**src/rtl/regfile_wb_arbiter.sv**
```systemverilog
// regfile_wb_arbiter: shares the register file's single write port among the
// ALU (requester 0), load unit (1) and mul/div unit (2), and keeps a pending-write
// scoreboard so decode can stall on read-after-write hazards.
// Optional macro WBARB_ROUND_ROBIN_EN selects round-robin arbitration; without
// it the arbiter uses fixed priority 0 > 1 > 2.
module regfile_wb_arbiter (
  input  logic        Clk,
  input  logic        Rst,
  input  logic [2:0]  req_valid,
  input  logic [14:0] req_addr,
  input  logic [95:0] req_data,
  output logic [2:0]  req_ready,
  output logic [4:0]  RW,
  output logic [31:0] BusW,
  output logic        RegWr,
  input  logic        mark_valid,
  input  logic [4:0]  mark_addr,
  input  logic [4:0]  chk_a,
  input  logic [4:0]  chk_b,
  output logic        busy_a,
  output logic        busy_b,
  output logic [31:0] pending,
  output logic        err
);

  logic [4:0]  rw_q, rw_d;
  logic [31:0] busw_q, busw_d;
  logic        regwr_q, regwr_d;
  logic [31:0] pending_q, pending_d;
  logic        err_q, err_d;

  logic [2:0]  grant;
  logic [1:0]  gnt_idx;
  logic        transfer;
  logic [4:0]  sel_addr;
  logic [31:0] sel_data;
  logic        mark_err, wr_err;

`ifdef WBARB_ROUND_ROBIN_EN
  logic [1:0] ptr_q, ptr_d;
  logic [1:0] first;
  logic [2:0] idx;
  logic       found;

  // Round-robin grant: search starts one past the last granted requester.
  always_comb begin
    grant = 3'b000;
    found = 1'b0;
    idx   = 3'd0;
    first = (ptr_q == 2'd2) ? 2'd0 : ptr_q + 2'd1;
    for (int i = 0; i < 3; i++) begin
      idx = {1'b0, first} + 3'(i);
      if (idx >= 3'd3) idx = idx - 3'd3;
      if (!found && req_valid[idx[1:0]]) begin
        grant[idx[1:0]] = 1'b1;
        found = 1'b1;
      end
    end
  end

  // Pointer remembers the last granted requester; it moves only on a transfer.
  always_comb begin
    ptr_d = ptr_q;
    if (transfer) ptr_d = gnt_idx;
  end

  // Pointer register; reset value 2 gives requester 0 first priority.
  always_ff @(posedge Clk) begin
    if (Rst) ptr_q <= 2'd2;
    else     ptr_q <= ptr_d;
  end
`else
  // Fixed-priority grant: lowest-numbered valid requester wins.
  always_comb begin
    grant = 3'b000;
    if (req_valid[0])      grant = 3'b001;
    else if (req_valid[1]) grant = 3'b010;
    else if (req_valid[2]) grant = 3'b100;
  end
`endif

  assign req_ready = grant;
  assign transfer  = |grant;

  // Select the granted requester's address and data.
  always_comb begin
    gnt_idx  = 2'd0;
    sel_addr = req_addr[4:0];
    sel_data = req_data[31:0];
    if (grant[1]) begin
      gnt_idx  = 2'd1;
      sel_addr = req_addr[9:5];
      sel_data = req_data[63:32];
    end else if (grant[2]) begin
      gnt_idx  = 2'd2;
      sel_addr = req_addr[14:10];
      sel_data = req_data[95:64];
    end
  end

  // Next-state for write port, scoreboard and error flag.
  always_comb begin
    regwr_d = transfer && (sel_addr != 5'd0);
    rw_d    = regwr_d ? sel_addr : rw_q;
    busw_d  = regwr_d ? sel_data : busw_q;

    // Clear the bit being committed this edge; a same-edge mark overrides it.
    pending_d = pending_q;
    if (regwr_q) pending_d[rw_q] = 1'b0;
    if (mark_valid && (mark_addr != 5'd0)) pending_d[mark_addr] = 1'b1;
    pending_d[0] = 1'b0;

    mark_err = mark_valid && (mark_addr != 5'd0) && pending_q[mark_addr] &&
               !(regwr_q && (rw_q == mark_addr));
    wr_err   = transfer && (sel_addr != 5'd0) && !pending_q[sel_addr];
    err_d    = err_q | mark_err | wr_err;
  end

  // State registers; Rst overrides every input.
  always_ff @(posedge Clk) begin
    if (Rst) begin
      rw_q      <= 5'd0;
      busw_q    <= 32'd0;
      regwr_q   <= 1'b0;
      pending_q <= 32'd0;
      err_q     <= 1'b0;
    end else begin
      rw_q      <= rw_d;
      busw_q    <= busw_d;
      regwr_q   <= regwr_d;
      pending_q <= pending_d;
      err_q     <= err_d;
    end
  end

  assign RW      = rw_q;
  assign BusW    = busw_q;
  assign RegWr   = regwr_q;
  assign pending = pending_q;
  assign err     = err_q;
  assign busy_a  = pending_q[chk_a];
  assign busy_b  = pending_q[chk_b];

endmodule
```
**config.mk**
```make
export PLATFORM = ihp-sg13g2
export DESIGN_NAME = regfile_wb_arbiter
export DESIGN_NICKNAME = d
export VERILOG_FILES = /design/src/rtl/regfile_wb_arbiter.sv
export SDC_FILE = /design/constraint.sdc
export NUM_CORES = 1
export LEC_CHECK = 0
export BUFFER_PORTS_ARGS = -buffer_cell sg13g2_buf_2
export CAP_MARGIN = 25
export CORE_ASPECT_RATIO = 1.25
export CORE_MARGIN = 24
export CORE_UTILIZATION = 53
export DETAILED_ROUTE_END_ITERATION = 7
export PLACE_DENSITY = 0.83
export SLEW_MARGIN = 25
export SYNTH_ARGS = -nofsm -noshare
export SYNTH_HDL_FRONTEND = slang
export SYNTH_SLANG_ARGS = --single-unit
```
**constraint.sdc**
```tcl
create_clock -name Clk -period 2.06 [get_ports Clk]
set_input_delay 0.412 -clock Clk [delete_from_list [all_inputs] [get_ports Clk]]
set_output_delay 0.412 -clock Clk [all_outputs]
set_load 0.005 [all_outputs]
```
**ihp-sg13g2_excerpts/config.mk**
```make
# Excerpt of ihp-sg13g2/config.mk
# A value set with ?= is a default, which the design's own settings replace.
export DONT_USE_CELLS += \
sg13g2_lgcp_1 \
sg13g2_sighold \
sg13g2_slgcp_1 \
sg13g2_dfrbp_2
export IO_PLACER_V ?= Metal2
export IO_PLACER_H ?= Metal3
export CORE_MARGIN ?= 17.5
export PLACE_DENSITY ?= 0.65
export MIN_ROUTING_LAYER    ?= Metal2
export MAX_ROUTING_LAYER    ?= Metal5
```
**ihp-sg13g2_excerpts/tech.lef**
```lef
# Excerpt of ihp-sg13g2/lef/sg13g2_tech.lef
LAYER Metal2
  TYPE ROUTING ;
  DIRECTION VERTICAL ;
  PITCH 0.48 ;
  WIDTH 0.20 ;
END Metal2
LAYER Metal3
  TYPE ROUTING ;
  DIRECTION HORIZONTAL ;
  PITCH 0.42 ;
  WIDTH 0.20 ;
END Metal3
LAYER Metal4
  TYPE ROUTING ;
  DIRECTION VERTICAL ;
  PITCH 0.48 ;
  WIDTH 0.20 ;
END Metal4
LAYER Metal5
  TYPE ROUTING ;
  DIRECTION HORIZONTAL ;
  PITCH 0.42 ;
  WIDTH 0.20 ;
END Metal5
# Excerpt of ihp-sg13g2/lef/sg13g2_stdcell.lef
SITE CoreSite
  CLASS CORE ;
  SIZE 0.48 BY 3.78 ;
END CoreSite
```
**ihp-sg13g2_excerpts/setRC.tcl**
```tcl
# Excerpt of ihp-sg13g2/setRC.tcl
# kohm/um and pF/um, for estimates until the routed wires are extracted.
set_layer_rc -layer Metal2 -resistance 2.53519E-03 -capacitance 1.69121E-04
set_layer_rc -layer Metal3 -resistance 1.54329E-03 -capacitance 1.82832E-04
set_layer_rc -layer Metal4 -resistance 6.31424E-04 -capacitance 1.66454E-04
set_layer_rc -layer Metal5 -resistance 6.84051E-04 -capacitance 8.57431E-05
set_wire_rc -signal -resistance 2.07259E-03 -capacitance 1.73072E-04
set_wire_rc -clock -resistance 2.48603E-03 -capacitance 1.44812E-04
```
**ihp-sg13g2_excerpts/cells.lib**
```liberty
/* An excerpt, not the whole library; the values are those that the flow read. It holds, for a
   selection of cell families, the type with the most total area after synthesis of run 1. It also
   covers part of the worst setup path after layout of run 1. Delay tables are given for some arcs
   of that path, cut to the rows and columns near its slews and loads. Of an arc's conditions, only
   those that set its delay on the path are kept. The other tables are samples, cut to their first
   index points. Everything else is left out. */
/* ihp-sg13g2/lib/sg13g2_stdcell_typ_1p20V_25C.lib */
library (sg13g2_stdcell_typ_1p20V_25C) {
  delay_model : table_lookup;
  capacitive_load_unit (1,pf);
  leakage_power_unit : "1pW";
  time_unit : "1ns";
  voltage_unit : "1V";
  nom_temperature : 25;
  nom_voltage : 1.2;
  operating_conditions (sg13g2_stdcell_typ_1p20V_25C) {
    process : 1;
    temperature : 25;
    voltage : 1.2;
  }
  lu_table_template (TIMING_DELAY_7x7ds1) {
    variable_1 : input_net_transition;
    variable_2 : total_output_net_capacitance;
  }
  power_lut_template (passive_POWER_7x1ds1) {
    variable_1 : input_transition_time;
  }
  cell (sg13g2_buf_1) {
    area : 7.2576;
    pin (X) {
      direction : "output";
      function : "A";
      timing () {
        related_pin : "A";
        timing_sense : positive_unate;
        timing_type : combinational;
        cell_rise (TIMING_DELAY_7x7ds1) {
          index_1 ("0.174, 0.3294");
          index_2 ("0.001, 0.0234");
          values ( \
            "0.103788, 0.170779", \
            "0.132908, 0.202704" \
          );
        }
      }
    }
    pin (A) {
      direction : "input";
      capacitance : 0.00226339;
    }
  }
  cell (sg13g2_buf_2) {
    area : 9.072;
    pin (X) {
      direction : "output";
      function : "A";
      timing () {
        related_pin : "A";
        timing_sense : positive_unate;
        timing_type : combinational;
        cell_rise (TIMING_DELAY_7x7ds1) {
          index_1 ("0.0186, 0.0966");
          index_2 ("0.001, 0.0468, 0.078, 0.1296");
          values ( \
            "0.0560683, 0.126202, 0.169967, 0.241918", \
            "0.0935084, 0.164723, 0.20844, 0.280341" \
          );
        }
      }
    }
    pin (A) {
      direction : "input";
      capacitance : 0.00261926;
    }
  }
  cell (sg13g2_dfrbpq_1) {
    area : 48.9888;
    cell_leakage_power : 510.516;
    pin (Q) {
      direction : "output";
      function : "IQ";
    }
    pin (CLK) {
      direction : "input";
      capacitance : 0.00276968;
      internal_power () {
        rise_power (passive_POWER_7x1ds1) {
          index_1 ("0.0186, 0.0966");
          values ( \
            "0.0110468, 0.0106605" \
          );
        }
      }
    }
    pin (D) {
      direction : "input";
      capacitance : 0.00141962;
    }
    pin (RESET_B) {
      direction : "input";
      capacitance : 0.00508666;
    }
    ff (IQ,IQN) {
      clear : "RESET_B'";
      clocked_on : "CLK";
      next_state : "D";
    }
  }
  cell (sg13g2_mux2_1) {
    area : 18.144;
    pin (X) {
      direction : "output";
      function : "(!S*A0)+(S*A1)";
      timing () {
        related_pin : "A0";
        timing_sense : positive_unate;
        timing_type : combinational;
        cell_rise (TIMING_DELAY_7x7ds1) {
          index_1 ("0.0186, 0.0966, 0.174");
          index_2 ("0.001, 0.0234");
          values ( \
            "0.0777625, 0.147273", \
            "0.112718, 0.182556", \
            "0.136505, 0.207222" \
          );
        }
      }
    }
    pin (A0) {
      direction : "input";
      capacitance : 0.00278055;
    }
    pin (A1) {
      direction : "input";
      capacitance : 0.00288461;
    }
    pin (S) {
      direction : "input";
      capacitance : 0.00505031;
    }
  }
  cell (sg13g2_mux4_1) {
    area : 38.1024;
    cell_leakage_power : 464.975;
    pin (X) {
      direction : "output";
      function : "(A0*(!S0*!S1))+(A1*(S0*!S1))+(A2*(!S0*S1))+(A3*(S0*S1))";
      timing () {
        related_pin : "A0";
        timing_sense : positive_unate;
        timing_type : combinational;
        cell_rise (TIMING_DELAY_7x7ds1) {
          index_1 ("0.0966, 0.174");
          index_2 ("0.001, 0.0234");
          values ( \
            "0.170446, 0.250263", \
            "0.198003, 0.278768" \
          );
        }
      }
    }
    pin (A0) {
      direction : "input";
      capacitance : 0.0027824;
    }
    pin (A1) {
      direction : "input";
      capacitance : 0.00275974;
    }
    pin (A2) {
      direction : "input";
      capacitance : 0.00278105;
    }
    pin (A3) {
      direction : "input";
      capacitance : 0.00284281;
    }
    pin (S0) {
      direction : "input";
      capacitance : 0.00824878;
    }
    pin (S1) {
      direction : "input";
      capacitance : 0.00501805;
    }
  }
  cell (sg13g2_nand2_1) {
    area : 7.2576;
    pin (Y) {
      direction : "output";
      function : "!(A*B)";
      timing () {
        related_pin : "B";
        timing_sense : negative_unate;
        timing_type : combinational;
        cell_fall (TIMING_DELAY_7x7ds1) {
          index_1 ("0.0186, 0.0966, 0.174");
          index_2 ("0.001, 0.0234");
          values ( \
            "0.0350609, 0.128175", \
            "0.0596944, 0.16506", \
            "0.0739712, 0.196359" \
          );
        }
      }
    }
    pin (A) {
      direction : "input";
      capacitance : 0.00288593;
    }
    pin (B) {
      direction : "input";
      capacitance : 0.00297812;
    }
  }
  cell (sg13g2_o21ai_1) {
    area : 9.072;
    cell_leakage_power : 126.64;
    pin (Y) {
      direction : "output";
      function : "!((A1+A2)*B1)";
      timing () {
        related_pin : "B1";
        timing_sense : negative_unate;
        timing_type : combinational;
        when : "(!A1 * A2)";
        cell_rise (TIMING_DELAY_7x7ds1) {
          index_1 ("0.0186, 0.0966, 0.174");
          index_2 ("0.001, 0.0234");
          values ( \
            "0.0262113, 0.103863", \
            "0.049992, 0.147256", \
            "0.0625123, 0.18345" \
          );
        }
      }
    }
    pin (A1) {
      direction : "input";
      capacitance : 0.00337155;
    }
    pin (A2) {
      direction : "input";
      capacitance : 0.0033406;
    }
    pin (B1) {
      direction : "input";
      capacitance : 0.00320963;
    }
  }
}
```
Use of the excerpt's cells after synthesis of run 1:

Instances and area
* dfrbpq_1: number 70, area 3429.2 um2
* mux4_1: number 26, area 990.7 um2
* o21ai_1: number 81, area 734.8 um2
* nand2_1: number 100, area 725.8 um2
* buf_1: number 38, area 275.8 um2
* mux2_1: number 5, area 90.7 um2
* buf_2: number 8, area 72.6 um2
* types not in the excerpt (27): number 330, area 3664.6 um2
* all cells: number 658, area 9984.2 um2

Slew, load and delay along the final worst setup path of run 1:

With extracted wires. A load is pins plus wire; the timer also models wire resistance, so a delay can differ from the table's value at that load.

* kind: input to output
* arrival at the input port: 0.4120 ns

Arc by arc
* buf_2: arc A->X, transitions rise->rise, wire delay to the input 0.0001 ns, slew at the input 0.0001 ns, fanout 8, load 0.0849 pF, arc delay 0.1696 ns, arrival at the output 0.5816 ns
* buf_1: arc A->X, transitions rise->rise, wire delay to the input 0.0009 ns, slew at the input 0.1784 ns, fanout 3, load 0.0123 pF, arc delay 0.1385 ns, arrival at the output 0.7211 ns
* nand2_1: arc B->Y, transitions rise->fall, wire delay to the input 0.0000 ns, slew at the input 0.0619 ns, fanout 1, load 0.0040 pF, arc delay 0.0623 ns, arrival at the output 0.7834 ns
* o21ai_1: arc B1->Y, transitions fall->rise, wire delay to the input 0.0000 ns, slew at the input 0.0559 ns, fanout 1, load 0.0062 pF, arc delay 0.0577 ns, arrival at the output 0.8412 ns
* nand2_1: arc B->Y, transitions rise->fall, wire delay to the input 0.0000 ns, slew at the input 0.0979 ns, fanout 1, load 0.0069 pF, arc delay 0.0876 ns, arrival at the output 0.9289 ns
* o21ai_1: arc B1->Y, transitions fall->rise, wire delay to the input 0.0001 ns, slew at the input 0.0616 ns, fanout 1, load 0.0063 pF, arc delay 0.0604 ns, arrival at the output 0.9893 ns
* mux4_1: arc A0->X, transitions rise->rise, wire delay to the input 0.0001 ns, slew at the input 0.1009 ns, fanout 1, load 0.0079 pF, arc delay 0.1965 ns, arrival at the output 1.1860 ns
* mux2_1: arc A0->X, transitions rise->rise, wire delay to the input 0.0001 ns, slew at the input 0.0521 ns, fanout 1, load 0.0047 pF, arc delay 0.1044 ns, arrival at the output 1.2905 ns
* buf_2: arc A->X, transitions rise->rise, wire delay to the input 0.0000 ns, slew at the input 0.0384 ns, fanout 1, load 0.0101 pF, arc delay 0.0795 ns, arrival at the output 1.3700 ns

* data arrival time: 1.3702 ns
* data required time: 1.6480 ns
* slack: 0.2778 ns

==> flow_summary.json, run 1 <==
{
  "r2r-start": "RW[0]$_SDFFE_PP0P_",
  "setup_viol": 0,
  "dpl_cell_area_um2": 12000,
  "pwr-share-seq": 0.466,
  "drive_gt1_frac": 0.329,
  "grt_pass1_wl_um": 42100,
  "power.switching_uw": 826,
  "peakVddDrop_mv": 7.05,
  "numCtsBuffers": 17,
  "clock-sinks": 70,
  "ys_seq_elements": 70,
  "endpoint_kind": "output pin",
  "synth.avg_cell_area_um2": 15.2,
  "cts_setup_buffers": 0,
  "critical_path.slowest_cell": "mux4_1",
  "vias": 5822,
  "grt_max_degree": 17,
  "syn_inst": 658,
  "clockBufferDepth": 2,
  "place_congestion": 0.672,
  "synth_top_area_share": 0.343,
  "arrival_ns": 1.37,
  "whs_ns": 0.294,
  "area_delta_synth_final_pct": 28.0,
  "critPathMaxFanout": 8,
  "vias_per_cell": 6.08,
  "wire_per_inst_um": 29.7,
  "synthDistinctLibCells": 34,
  "tightestPinTransition_ns": 0.494,
  "maxCapViolCount": 0,
  "yosysTopAreaCell": "dfrbpq_1",
  "insertion_delay_ns": 0.30,
  "route.detailed.drc": 0,
  "fp.dieH_um": 201,
  "dp_cells": 930,
  "cts_hold_buf": 0,
  "core_area_um2": 18000,
  "nWellTaps": 0,
  "slowest_delay_ns": 0.20,
  "yosys-top-cells-area": "dfrbpq_1, mux4_1, o21ai_1",
  "critical_path_class": "input port to output pin",
  "clkSlewWorstSetupHoldPaths_ns": 0.03,
  "netlist_top_cells_count": "nand2_1, o21ai_1, a21oi_1, dfrbpq_1, nand2_2",
  "p_sw_frac": 0.196,
  "io_pins": 208,
  "hold_path_class": "input port to flip-flop",
  "die-area_um2": 34400,
  "crit_required_ns": 1.65,
  "design_area_um2": 12800,
  "cp-start-kind": "input port",
  "synth_ff_type": "dfrbpq_1",
  "final_cells": 957,
  "final_util": 0.708,
  "antenna_found_initial": 0,
  "cts_tree": "built",
  "clock_skew_ns": 0.00582,
  "cts_resized": 0,
  "drtPass1Iterations": 5,
  "fin_tns_setup_ns": 0,
  "period_needed_ns": 1.78,
  "clock-root-buffer": "buf_8",
  "p_clk_frac": 0.394,
  "p_int_mw": 3.38,
  "slew_viol_final": 0,
  "h-tree-depth": 4,
  "synth_most_common_cell": "nand2_1",
  "drv_fanout": 1,
  "synth_area_um2": 9980,
  "die_x_um": 171,
  "yosys_warnings": 1,
  "antenna_cells": 0,
  "io_buffer_count": 206,
  "seq_area_frac_synth": 0.343,
  "crit_chain": "buf_2 > buf_1 > nand2_1 > o21ai_1 > nand2_1 > o21ai_1 > mux4_1 > mux2_1 > buf_2",
  "rsz0062_at_grt": "false",
  "grt_pass1_vias": 5728,
  "drt_iter0_drc": 420,
  "grt.overflow.total": 0,
  "p_per_area_nw_per_um2": 330,
  "period_share": 0.865,
  "slew_headroom": 0.803,
  "nets": 1081,
  "postRouteAntennaNets": 0,
  "hold_viol_final": 0,
  "violations": "max-fanout violations",
  "initial_core_util": 0.553,
  "dpl.hpwl_um": 23600,
  "drt_wl_total_um": 28500,
  "combPwrFrac": 0.140,
  "cellLeakagePower_nw": 412,
  "rows": 39,
  "max_freq_ghz": 0.561,
  "startpoint": "chk_a[2]",
  "status": "complete, but fails checks",
  "track_usage": 0.112,
  "min_from": "Rst",
  "fillers": 883
}
stage by stage:
step                power, mW  setup slack [ns]
floorplan                2.37             0.384
global placement         2.54             0.261
detailed placement       2.56             0.186
CTS                      4.22             0.280
global route             4.35             0.206
finish                   4.21             0.278
worst max-delay path: cells and delay by family:
| kind | cells | cell delay [ns] |
|---|---|---|
| buffers and inverters | 3 | 0.39 |
| muxes | 2 | 0.30 |
| AOI/OAI and AO/OA | 2 | 0.12 |
| and+or+nand+nor | 2 | 0.15 |
flip-flops by register name, summed over array words and instances (netlist names):
name and flops:
err 1, BusW 32, RW 5, RegWr 1, pending 31
logic make-up after synthesis:
| group | share of synthesized area |
|---|---|
| other | 0.00145 |
| multiplexers | 0.108 |
| XOR/XNOR | 0.00727 |
| flip-flops | 0.343 |
| AO/OA/AOI/OAI | 0.217 |
| AND/OR/NAND/NOR | 0.234 |
| buffers and inverters | 0.0887 |
worst paths after layout:
path / to / slack, ns / cells past startpoint
setup reg to reg: pending[5]$_SDFF_PP0_ / 0.89 / 3
hold reg to reg: BusW[25]$_SDFFE_PP0P_ / 0.30 / 2
hold / removal: BusW[21]$_SDFFE_PP0P_ / 0.29 / 2
setup / recovery: busy_a / 0.28 / 9
layout make-up:
type,count,area (um2),share of cell area
Multi-Input combinational cell,511,5660,0.443
Sequential cell,70,3430,0.268
Timing Repair Buffer,265,2300,0.180
Clock buffer,17,749,0.0586
Tie cell,71,515,0.0403
Inverter,13,70.8,0.00554
Clock inverter,10,54.4,0.00426
power by group through the flow:
stage                     Clock [mW]  Sequential, mW  Combinational [mW]
after floorplan                    0            1.97               0.403
after global routing            1.74            1.97               0.642
after CTS                       1.68            1.96               0.585
after global placement             0            1.98               0.565
final                           1.66            1.96               0.590
after detailed placement           0            1.98               0.582
layout by cell type (no fill, tap or decap), types with 2 or more instances in the layout:
cell	instances
buf_2	209
nand2_1	100
o21ai_1	81
dfrbpq_1	70
tiehi	70
a21oi_1	70
buf_1	56
nand2_2	53
and2_1	38
a21oi_2	33
mux4_1	26
inv_1	23
nor2_1	20
buf_16	16
nor2b_1	14
a22oi_1	13
nand2b_1	11
nand3b_1	7
nand3_1	7
a221oi_1	7
a21o_1	6
mux2_1	5
or2_1	4
xor2_1	4
and3_1	3
nor4_1	3
nor2_2	2
metal layers:
metal	global-route usage	vias up	wire, um
Metal1	-	2883	-
Metal3	0.171	294	12600
Metal5	0	-	24
Metal4	0.0130	6	2010
Metal2	0.277	2639	13900
Power figures use the tool's default switching activity.
==> run 2, diff against run 1 <==
==> constraint.sdc (replaced) <==
create_clock -name Clk -period 2.06 [get_ports Clk]
set_input_delay 0.309 -clock Clk [delete_from_list [all_inputs] [get_ports Clk]]
set_output_delay 0.309 -clock Clk [all_outputs]
set_load 0.005 [all_outputs]
==> flow_summary.json, run 2 (synthesized netlist as in run 1, its figures left out) <==
{
  "path_delay_family": "simple AND/OR/NAND/NOR gates",
  "numCtsBuffers": 17,
  "postRouteAntennaNets": 0,
  "period_needed_ns": 1.67,
  "critical_path_buf_inv_count": 3,
  "fp.dieH_um": 201,
  "cts_resized": 0,
  "wl_metal4_um": 1860,
  "clock-sinks": 70,
  "final_cell_mix": "buf_2, nand2_1, o21ai_1",
  "violations": "max-fanout violations",
  "wl_metal3_um": 12500,
  "clkSlewWorstSetupHoldPaths_ns": 0.03,
  "core_area_um2": 18000,
  "cts_tree": "built",
  "drtPass1Iterations": 5,
  "grt_pass1_vias": 5817,
  "post-place-ws_ns": 0.117,
  "metal2_length_um": 14100,
  "track_usage": 0.111,
  "r2r_slack_ns": 0.88,
  "slew_viol_final": 0,
  "cellLeakagePower_nw": 409,
  "nWellTaps": 0,
  "drt_iter0_drc": 559,
  "route.detailed.drc": 0,
  "endpoint_kind": "flip-flop",
  "reg2reg_depth": 5,
  "clock-root-buffer": "buf_8",
  "period_share": 0.813,
  "wire_per_inst_um": 29.6,
  "clock_skew_ns": 0.00766,
  "grt_pass1_wl_um": 42000,
  "fin_tns_setup_ns": 0,
  "nets": 1084,
  "drv_fanout": 1,
  "power.switching_uw": 827,
  "largest_register_ffs": 32,
  "worst_slack_ns": 0.386,
  "cp_num_cells": 10,
  "layout_commonest_cell": "buf_2",
  "die_x_um": 171,
  "antenna_cells": 0,
  "die-area_um2": 34400,
  "hold_depth": 3,
  "vias_per_cell": 6.14,
  "fillers": 890,
  "cts_hold_buf": 0,
  "critical_path_class": "input port to flip-flop",
  "combPwrFrac": 0.140,
  "slew_headroom": 0.800,
  "p_sw_frac": 0.196,
  "p_per_area_nw_per_um2": 329,
  "io_pins": 208,
  "slowest_delay_ns": 0.25,
  "grt_max_degree": 17,
  "cts_setup_buffers": 0,
  "peakVddDrop_mv": 8.19,
  "tightestPinTransition_ns": 0.503,
  "crit_chain": "buf_2 > nor2_2 > a22oi_1 > nand2_2 > nand3b_1 > and2_1 > buf_8 > buf_1 > nand2_2 > a21oi_2",
  "vias": 5899,
  "critPathMaxFanout": 8,
  "insertion_delay_ns": 0.30,
  "rows": 39,
  "critical_path.slowest_cell": "a22oi_1",
  "area_delta_synth_final_pct": 28.4,
  "dpl.hpwl_um": 23900,
  "h-tree-depth": 4,
  "grt.overflow.total": 0,
  "hold_path_class": "input port to flip-flop",
  "hold_viol_final": 0,
  "place_congestion": 0.669,
  "drt_wl_total_um": 28400,
  "initial_core_util": 0.553,
  "drive_gt1_frac": 0.330,
  "arrival_ns": 1.84,
  "p_clk_frac": 0.393,
  "antenna_found_initial": 0,
  "setup_viol": 0,
  "maxCapViolCount": 0,
  "cp-start-kind": "input port",
  "max_freq_ghz": 0.597,
  "crit_required_ns": 2.23,
  "status": "complete, but fails checks",
  "cp_common_cell": "nand2_2",
  "p_int_mw": 3.39,
  "pwr-share-seq": 0.466,
  "rsz0062_at_grt": "false",
  "io_buffer_count": 206,
  "clockBufferDepth": 2
}
## run 2: final timing paths
path,start,to
hold reg to reg,BusW[26]$_SDFFE_PP0P_,BusW[26]$_SDFFE_PP0P_
hold / removal,Rst,RegWr$_SDFF_PP0_
setup / recovery,req_valid[0],BusW[13]$_SDFFE_PP0P_
setup reg to reg,pending[27]$_SDFF_PP0_,err$_SDFF_PP0_
## run 2: layout make-up
type	instances	area, um2	share of cell area
clock buffers	17	749	0.0585
clock inverters	10	54.4	0.00425
inverters	13	70.8	0.00552
multi-input cells	511	5660	0.441
flip-flops and latches	70	3430	0.268
tie cells	71	515	0.0402
repair buffers	268	2340	0.183
## run 2: power by group through the flow
stage	clock network, mW	logic [mW]	registers [mW]
2_1_floorplan	0	0.403	1.97
3_3_place_gp	0	0.567	1.98
3_5_place_dp	0	0.582	1.98
4_1_cts	1.68	0.584	1.97
5_1_grt	1.73	0.640	1.97
6_report	1.66	0.591	1.97
## run 2: tightest hold or removal path, stage by stage
cell and delay (ns):
buf_2 0.08, nand3b_1 0.10, inv_1 0.03
## run 2: through the flow
stage	utilization	std cells	hold WS (ns)	instance area, um2	power, mW
after floorplan	-	727	0.285	10500	2.37
after global placement	0.666	933	0.287	12000	2.54
after detailed placement	0.666	933	0.294	12000	2.56
after CTS	0.710	960	0.234	12800	4.23
after global routing	0.710	960	0.245	12800	4.34
final	0.710	960	0.256	12800	4.21
## run 2: layer usage
metal / part of all wire / global-route usage / vias to the layer above
Metal5: 0.00099 / 0 / -
Metal4: 0.066 / 0.00742 / 5
Metal3: 0.44 / 0.168 / 287
Metal2: 0.49 / 0.282 / 2717
Metal1: - / - / 2890
